===== src/rtl/ser_tx_pkg.sv =====
// ser_tx_pkg: shared FSM state encoding and frame-length helper for the serial transmitter
package ser_tx_pkg;

    typedef logic [1:0] state_t;

    localparam state_t IDLE  = 2'd0;
    localparam state_t START = 2'd1;
    localparam state_t DATA  = 2'd2;
    localparam state_t STOP  = 2'd3;

    // bits per frame: start + payload + stop
    function automatic int frame_len(input int data_w);
        return data_w + 2;
    endfunction

endpackage


===== src/rtl/ser_tx_if.sv =====
// ser_tx_if: valid/ready word handshake between an upstream producer and the transmitter
interface ser_tx_if #(
    parameter int DATA_W = 4
);
    logic              in_valid;
    logic [DATA_W-1:0] in_data;
    logic              in_ready;

    modport master (output in_valid, output in_data, input in_ready);
    modport slave  (input in_valid, input in_data, output in_ready);
endinterface


===== src/rtl/ser_tx_tick.sv =====
// ser_tx_tick: baud divider and bit counter with synchronous clear
module ser_tx_tick #(
    parameter int DATA_W   = 4,
    parameter int BAUD_DIV = 4
) (
    input  logic clk,
    input  logic rst_n,
    input  logic clr,
    output logic bit_tick,
    output logic last_bit
);
    localparam int BW = BAUD_DIV > 1 ? $clog2(BAUD_DIV) : 1;
    localparam int NW = DATA_W > 1 ? $clog2(DATA_W) : 1;

    logic [BW-1:0] baud;
    logic [NW-1:0] bit_cnt;

    assign bit_tick = baud == BW'(BAUD_DIV - 1);
    assign last_bit = bit_tick && bit_cnt == NW'(DATA_W - 1);

    // baud counter wraps every BAUD_DIV cycles; bit counter advances once per bit period
    always_ff @(posedge clk or negedge rst_n) begin
        if (!rst_n) begin
            baud    <= '0;
            bit_cnt <= '0;
        end else if (clr) begin
            baud    <= '0;
            bit_cnt <= '0;
        end else begin
            baud <= bit_tick ? '0 : baud + 1'b1;
            if (bit_tick) bit_cnt <= last_bit ? '0 : bit_cnt + 1'b1;
        end
    end
endmodule


===== src/rtl/ser_tx_ctrl.sv =====
// ser_tx_ctrl: double-buffered parallel-to-serial framer (start, LSB-first data, stop)
module ser_tx_ctrl
    import ser_tx_pkg::*;
#(
    parameter int DATA_W   = 4,
    parameter int BAUD_DIV = 4
) (
    input  logic     clk,
    input  logic     rst_n,
    ser_tx_if.slave  up,
    output logic     ser_out,
    output logic     busy,
    output logic     frame_done
);
    state_t            state, state_nx;
    logic              hold_full;
    logic [DATA_W-1:0] hold, shifter;
    logic              bit_tick, last_bit, clr, accept, transfer;

    assign up.in_ready = !hold_full;
    assign accept      = up.in_valid && !hold_full;
    assign transfer    = hold_full && (state == IDLE || (state == STOP && bit_tick));
    assign clr         = state == IDLE || state_nx != state;
    assign busy        = state != IDLE;
    assign frame_done  = state == STOP && bit_tick;

    // next state: START/DATA/STOP advance on bit boundaries, STOP chains straight into START when a word waits
    always_comb begin
        state_nx = state == IDLE  ? (hold_full ? START : IDLE) :
                   !bit_tick      ? state :
                   state == START ? DATA :
                   state == DATA  ? (last_bit ? STOP : DATA) :
                                    (hold_full ? START : IDLE);
    end

    // line level: start bit low, payload from shifter LSB, idle and stop high
    always_comb begin
        ser_out = state == START ? 1'b0 : state == DATA ? shifter[0] : 1'b1;
    end

    ser_tx_tick #(.DATA_W(DATA_W), .BAUD_DIV(BAUD_DIV)) u_tick (
        .clk      (clk),
        .rst_n    (rst_n),
        .clr      (clr),
        .bit_tick (bit_tick),
        .last_bit (last_bit)
    );

    // FSM state, holding register and parallel-load right-shift register
    always_ff @(posedge clk or negedge rst_n) begin
        if (!rst_n) begin
            state     <= IDLE;
            hold_full <= 1'b0;
            hold      <= '0;
            shifter   <= '0;
        end else begin
            state     <= state_nx;
            hold_full <= accept || (hold_full && !transfer);
            hold      <= accept ? up.in_data : hold;
            shifter   <= transfer ? hold : (state == DATA && bit_tick) ? shifter >> 1 : shifter;
        end
    end
endmodule


===== src/flat_wrapper.sv =====
// flat-port wrapper written by rule: the top's interface ports become plain ports
module ser_tx_ctrl_flat import ser_tx_pkg::*;
#(
    parameter int DATA_W   = 4,
    parameter int BAUD_DIV = 4
)
  (clk, rst_n, ser_out, busy, frame_done, up_in_valid, up_in_data, up_in_ready);
  ser_tx_if #(.DATA_W(DATA_W)) up_i ();
  input  logic clk;
  input  logic rst_n;
  output logic ser_out;
  output logic busy;
  output logic frame_done;
  input wire logic [$bits(up_i.in_valid)-1:0] up_in_valid;
  input wire logic [$bits(up_i.in_data)-1:0] up_in_data;
  output wire logic [$bits(up_i.in_ready)-1:0] up_in_ready;
  assign up_i.in_valid = up_in_valid;
  assign up_i.in_data = up_in_data;
  assign up_in_ready = up_i.in_ready;
  ser_tx_ctrl #(.DATA_W(DATA_W), .BAUD_DIV(BAUD_DIV)) u_core (.clk(clk), .rst_n(rst_n), .up(up_i), .ser_out(ser_out), .busy(busy), .frame_done(frame_done));
endmodule

===== config.mk =====
export PLATFORM = ihp-sg13g2
export DESIGN_NAME = ser_tx_ctrl_flat
export DESIGN_NICKNAME = d
export VERILOG_FILES = /design/src/rtl/ser_tx_pkg.sv /design/src/rtl/ser_tx_if.sv /design/src/rtl/ser_tx_tick.sv /design/src/rtl/ser_tx_ctrl.sv /design/src/flat_wrapper.sv
export SDC_FILE = /design/constraint.sdc
export NUM_CORES = 1
export LEC_CHECK = 0
export BUFFER_PORTS_ARGS = -buffer_cell sg13g2_buf_2
export CAP_MARGIN = 25
export CORE_AREA = 18 18 81 84
export DETAILED_ROUTE_END_ITERATION = 10
export DIE_AREA = 0 0 99 102
export GPL_TIMING_DRIVEN = 0
export HOLD_SLACK_MARGIN = 0.06
export SYNTH_ARGS = -nofsm -noshare
export SYNTH_HDL_FRONTEND = slang
export SYNTH_SLANG_ARGS = --single-unit

===== constraint.sdc =====
create_clock -name clk -period 1.1 [get_ports clk]
set_input_delay 0.055 -clock clk [delete_from_list [all_inputs] [get_ports clk]]
set_output_delay 0.055 -clock clk [all_outputs]
set_load 0.02 [all_outputs]

==> results.tsv, run 1 <==
metric	value	unit
Tightest Pin Transition	0.234	ns
Nets	97	
crit end category	register	
WP data required	1.16	ns
gr ovfl total	0	
Final Cell Area	1500	um2
share of cells above drive strength 1	0.270	
DR vias	523	
post-placement cell area	1410	um2
Metal4 Routed Length	31	um
pwr dens	716	nW/um2
Syn Area/Cell	19.3	um2
yosys warns	1	
final hold vios	0	
Worst R2R Start	u_core.state[0]	
CTS max path bufs	2	
number of library cell types mapped by synthesis	21	
die width	99	um
Metal2 wire length	1060	um
Post-Synthesis Cells	67	
simple-gate share of the synthesized area	0.132	
Post-Syn Nets	74	
crit path launch type	register	
post-DP HPWL	1480	um
DRT iter0 DRCs	53	
Ports	11	
fin crit period	1.01	ns
Fillers	261	
initial antenna violation count	0	
FP Rows	17	
Initial Utilization	0.323	
worst-path fanout max	8	
total track usage	0.0307	
Slew Viols, Final	0	
largest cells by area after synthesis	dfrbpq_1, mux2_1, o21ai_1	
Worst EP arrival	1.07	ns
Max Cap Viol	0	
total CTS buffers	5	
max-fanout violation count	0	
Final setup viols	0	
CTS clock-pin slew for the worst setup and hold paths	0.04	ns
min-delay worst type	primary input to register	
vias in the first global route	552	
drt total wl	1960	um
Synth top area share	0.568	
number of diodes	0	
fmax	988	MHz
Via-to-Cell Ratio	5.88	
post-synth top area cell	dfrbpq_1	
DIE AREA	10100	um2
Worst IR Drop VDD	3.84	mV
Cell Area, Synth	1290	um2
sequential fraction of the synthesis area	0.568	
Rel. slew slack	0.907	
Compound-Gate Fraction of Synth Area	0.116	
# DRC	0	
first drt pass iteration count	4	
Final Cycle Share	0.920	
wire length of the first global-routing pass	3330	um
Leakage	163	nW
Metal3 Wirelength	862	um
routability cong.	0.496	
mux share of post-synthesis cell area	0.112	
RSZ-0062 raised after global routing	false	
status	finished, final reports clean	
synthesis-to-finish area growth	15.7	%
Pwr Total	0.00107	W
ANT nets after route	0	
xor and xnor area share after synthesis	0.0224	
core area	4010	um2
Die Y	102	um
clk_skew	0.00423	ns
crit path from	u_core.state[0]	
Setup TNS	0	ns
WL/cell	22.0	um
Root Driver	buf_2	
TritonCTS clock tree	built	
Yosys reg bits	15	
clk sinks	15	
post-layout util	0.373	
HP Start	up_in_data[0]	
Max H-tree Level	2	
worst skew pair latency	0.18	ns
pin count of the biggest net entering global routing	9	
Worst Hold Slack	0.0677	ns
n_taps	0	
Port Buffers	10	
crit path kind	register to register	
main combinational cell family by area after synthesis	simple AND/OR/NAND/NOR gates	
==> registers in the layout, indices dropped and copies added, names as in the netlist <==
register	count
u_core.hold	4
u_core.hold_full	1
u_core.shifter	4
u_core.state	2
u_core.u_tick.baud	2
u_core.u_tick.bit_cnt	2
==> routing by layer <==
metal | global-route usage | share of wire | vias up
Metal1 | - | - | 288
Metal2 | 0.0780 | 0.54 | 226
Metal3 | 0.0476 | 0.44 | 9
Metal4 | 0 | 0.016 | 0
Metal5 | 0 | 0 | -
==> layout by cell type (no fill, tap or decap) <==
master / synthesis / routed
xnor2_1: 2 / 2
buf_8: 1 / 1
mux2_1: 8 / 8
o21ai_1: 7 / 7
dfrbpq_1: 15 / 15
nor2_2: 2 / 2
buf_4: 0 / 1
nand4_1: 1 / 1
nand3_1: 1 / 1
and2_1: 1 / 1
inv_1: 6 / 7
inv_2: 1 / 1
nand2b_1: 2 / 2
nand2_2: 1 / 1
a22oi_1: 2 / 2
nor3_1: 2 / 2
a21oi_1: 4 / 4
buf_1: 0 / 3
nor2_1: 5 / 5
a21oi_2: 1 / 1
nand2b_2: 1 / 1
buf_2: 0 / 16
a221oi_1: 1 / 1
dlygate4sd3_1: 0 / 1
nand2_1: 3 / 3
==> final cells by class <==
type / count / area (um2) / share of cell area
Buffer: 1 / 23.6 / 0.0158
Clock buffer: 5 / 45.4 / 0.0303
Clock inverter: 1 / 5.44 / 0.00364
Inverter: 7 / 39.9 / 0.0267
Multi-Input combinational cell: 44 / 495 / 0.331
Sequential cell: 15 / 735 / 0.491
Timing Repair Buffer: 16 / 152 / 0.102
==> per-stage QoR <==
step	setup slack, ns	instances
after floorplan	0.218	67
after global placement	0.158	77
after detailed placement	0.0348	81
after CTS	0.0137	87
after global routing	0.0188	89
final	0.0876	89
==> cells by family after synthesis <==
group	count (synthesis)
simple gates	19
buf+inv	8
compound gates	15
flops	15
mux	8
xor+xnor	2
==> worst max-delay path, stage by stage (launching register included) <==
cell      delay (ns)
dfrbpq_1        0.19
buf_8           0.08
buf_4           0.10
nand4_1         0.12
buf_2           0.12
inv_2           0.04
o21ai_1         0.11
mux2_1          0.15
==> where the power goes <==
| group | switching, W | internal [W] | total (W) |
|---|---|---|---|
| registers | 0.0000167 | 0.000784 | 0.000801 |
| clock network | 0.000115 | 0.0000923 | 0.000208 |
| logic | 0.0000248 | 0.0000389 | 0.0000636 |
| total | 0.000157 | 0.000916 | 0.00107 |
==> cell usage after synthesis <==
cell type	number
a21oi_1	4
a21oi_2	1
a221oi_1	1
a22oi_1	2
and2_1	1
buf_8	1
dfrbpq_1	15
inv_1	6
inv_2	1
mux2_1	8
nand2_1	3
nand2_2	1
nand2b_1	2
nand2b_2	1
nand3_1	1
nand4_1	1
nor2_1	5
nor2_2	2
nor3_1	2
o21ai_1	7
xnor2_1	2
==> worst paths after layout <==
path / to / slack (ns) / cells past startpoint
min: u_core.hold[0] / 0.07 / 2
min reg2reg: u_core.shifter[3] / 0.29 / 2
max reg2reg: u_core.shifter[2] / 0.09 / 7
max: u_core.shifter[2] / 0.09 / 7
max in group asynchronous: u_core.hold_full / 0.77 / 2
min in group asynchronous: u_core.shifter[3] / 0.26 / 2
==> repair_timing <==
action	4_1_cts	5_1_grt
gates resized for setup	0	2
setup buffers	0	1
endpoints found under the hold margin	0	1
setup endpoints to repair	0	6
hold buffers	0	1
Power figures use the tool's default switching activity.
==> run 2, diff against run 1 <==
--- a/config.mk
+++ b/config.mk
@@ -5,6 +5,7 @@
 export SDC_FILE = /design/constraint.sdc
 export NUM_CORES = 1
 export LEC_CHECK = 0
+export ABC_AREA = 1
 export BUFFER_PORTS_ARGS = -buffer_cell sg13g2_buf_2
 export CAP_MARGIN = 25
 export CORE_AREA = 18 18 81 84
==> constraint.sdc (replaced) <==
create_clock -name clk -period 1.1 [get_ports clk]
set_input_delay 0.055 -clock clk [delete_from_list [all_inputs] [get_ports clk]]
set_output_delay 0.055 -clock clk [all_outputs]
set_load 0.1 [all_outputs]
==> results.tsv, run 2 <==
metric	value	unit
crit path from	u_core.state[0]	
CP max-delay cell	dfrbpq_1	
Syn Area/Cell	16.8	um2
final hold vios	0	
most frequent cells in the layout	buf_2, dfrbpq_1, nor2_1, a21oi_1, nand2_2	
Fillers	262	
synth cell count leaders	dfrbpq_1, nor2_1, a21oi_1, nand2_2	
gr ovfl total	0	
Port Buffers	10	
Yosys reg bits	15	
fin crit period	0.930	ns
number of diodes	0	
first drt pass iteration count	4	
sequential cell area	735	um2
WP data required	1.04	ns
mux share of post-synthesis cell area	0.0422	
worst skew pair latency	0.18	ns
post-DP HPWL	1480	um
Setup TNS	0	ns
max-fanout violation count	0	
Ports	11	
largest cells by area after synthesis	dfrbpq_1, a21oi_1, nand2_2	
Cell Area, Synth	1290	um2
Post-Syn Nets	84	
clk sinks	15	
worst-path fanout max	5	
wire length of the first global-routing pass	3200	um
Max Cap Viol	0	
CTS resizes	0	
CTS max path bufs	2	
Max H-tree Level	2	
Buf/Inv on CP	3	
yosys warns	1	
min-delay worst type	primary input to register	
FP Rows	17	
Tightest Pin Transition	0.223	ns
Largest delay share family, worst path	buffers and inverters	
R2R cell count	6	
R2R Setup Slk	0.28	ns
ANT nets after route	0	
Worst R2R Start	u_core.state[0]	
# hold bufs at CTS	2	
Setup Fix Bufs, Post-CTS	0	
Initial Utilization	0.322	
CTS clock-pin slew for the worst setup and hold paths	0.05	ns
Largest regs	u_core.hold: 4 flops, u_core.shifter: 4 flops	
cell chain of the critical path	inv_4 > nand2_2 > inv_1 > a21oi_1 > buf_2	
Worst Hold Slack	0.0957	ns
pin count of the biggest net entering global routing	9	
instance count on the critical path	5	
FF-to-FF End	u_core.shifter[3]	
crit path kind	register to output port	
sequential fraction of the synthesis area	0.570	
vias in the first global route	557	
total track usage	0.0306	
top_reg_cell synth	dfrbpq_1	
slowest stage delay, CP	0.23	ns
Nets	107	
Root Driver	buf_2	
simple-gate share of the synthesized area	0.252	
RSZ-0062 raised after global routing	false	
Pwr Total	0.00225	W
Worst EP arrival	0.87	ns
clk_skew	0.00754	ns
status	finished, final reports clean	
main combinational cell family by area after synthesis	simple AND/OR/NAND/NOR gates	
Worst IR Drop VDD	7.00	mV
Multi-input gate area	492	um2
pwr dens	1490	nW/um2
total CTS buffers	5	
share of cells above drive strength 1	0.313	
xor and xnor area share after synthesis	0	
die width	99	um
DRT iter0 DRCs	27	
crit end category	output port	
core area	4010	um2
fmax	1080	MHz
Leakage	162	nW
initial antenna violation count	0	
WL/cell	19.9	um
Worst setup endpoint	ser_out	
DIE AREA	10100	um2
most frequent cell after synthesis	dfrbpq_1	
drt total wl	1970	um
Rel. slew slack	0.911	
DR vias	542	
Synth top area share	0.570	
crit path launch type	register	
Die Y	102	um
pre-CTS setup slack	0.300	ns
Compound-Gate Fraction of Synth Area	0.0844	
Setup WS post-layout	0.170	ns
TritonCTS clock tree	built	
Via-to-Cell Ratio	5.47	
Final setup viols	0	
routability cong.	0.491	
Post-Synthesis Cells	77	
n_taps	0	
# DRC	0	
synthesis-to-finish area growth	17.4	%
Final Cycle Share	0.845	
number of library cell types mapped by synthesis	13	
Slew Viols, Final	0	
post-synth top area cell	dfrbpq_1	
-- run 2: worst min-delay path by stage --
stage          cells after the start               end  slack (ns)     startpoint
4_1_cts                            2    u_core.hold[1]        0.06  up_in_data[1]
5_1_grt                            3  u_core.hold_full        0.09    up_in_valid
3_5_place_dp                       3    u_core.hold[0]        0.24  up_in_data[0]
2_1_floorplan                      0    u_core.hold[0]        0.15          rst_n
6_report                           3  u_core.hold_full         0.1    up_in_valid
3_3_place_gp                       3    u_core.hold[0]        0.23  up_in_data[0]
-- run 2: worst min-delay path: stages --
cell     delay (ns)
buf_2          0.06
nand2_2        0.07
o21ai_1        0.05
-- run 2: cells by family after synthesis --
| logic type | Yosys count |
|---|---|
| and+or+nand+nor | 37 |
| DFF | 15 |
| buffers and inverters | 10 |
| muxes | 3 |
| AOI/OAI and AO/OA | 12 |
-- run 2: metal layers --
layer / vias up / wire length (um) / GRT usage
Metal5: - / 0 / 0
Metal4: 0 / 0 / 0
Metal3: 0 / 915 / 0.0539
Metal2: 240 / 1050 / 0.0696
Metal1: 302 / - / -
-- run 2: power by group --
group / switching (W) / total, W / internal (W)
Sequential: 0.000114 / 0.00122 / 0.00111
Combinational: 0.000561 / 0.000816 / 0.000255
Clock: 0.000120 / 0.000212 / 0.0000924
Total: 0.000795 / 0.00225 / 0.00146
-- run 2: layout make-up --
class | instances | area share
clock buffers | 5 | 0.0299
clock inverters | 1 | 0.00359
inverters | 10 | 0.0443
multi-input cells | 52 | 0.325
flip-flops and latches | 15 | 0.485
repair buffers | 16 | 0.113
-- run 2: metrics by stage --
step / cells / utilization / cell area (um2)
CTS: 97 / 0.370 / 1480
global route: 99 / 0.378 / 1520
finish: 99 / 0.378 / 1520
detailed placement: 89 / 0.349 / 1400
global placement: 87 / 0.345 / 1380
floorplan: 77 / - / 1290
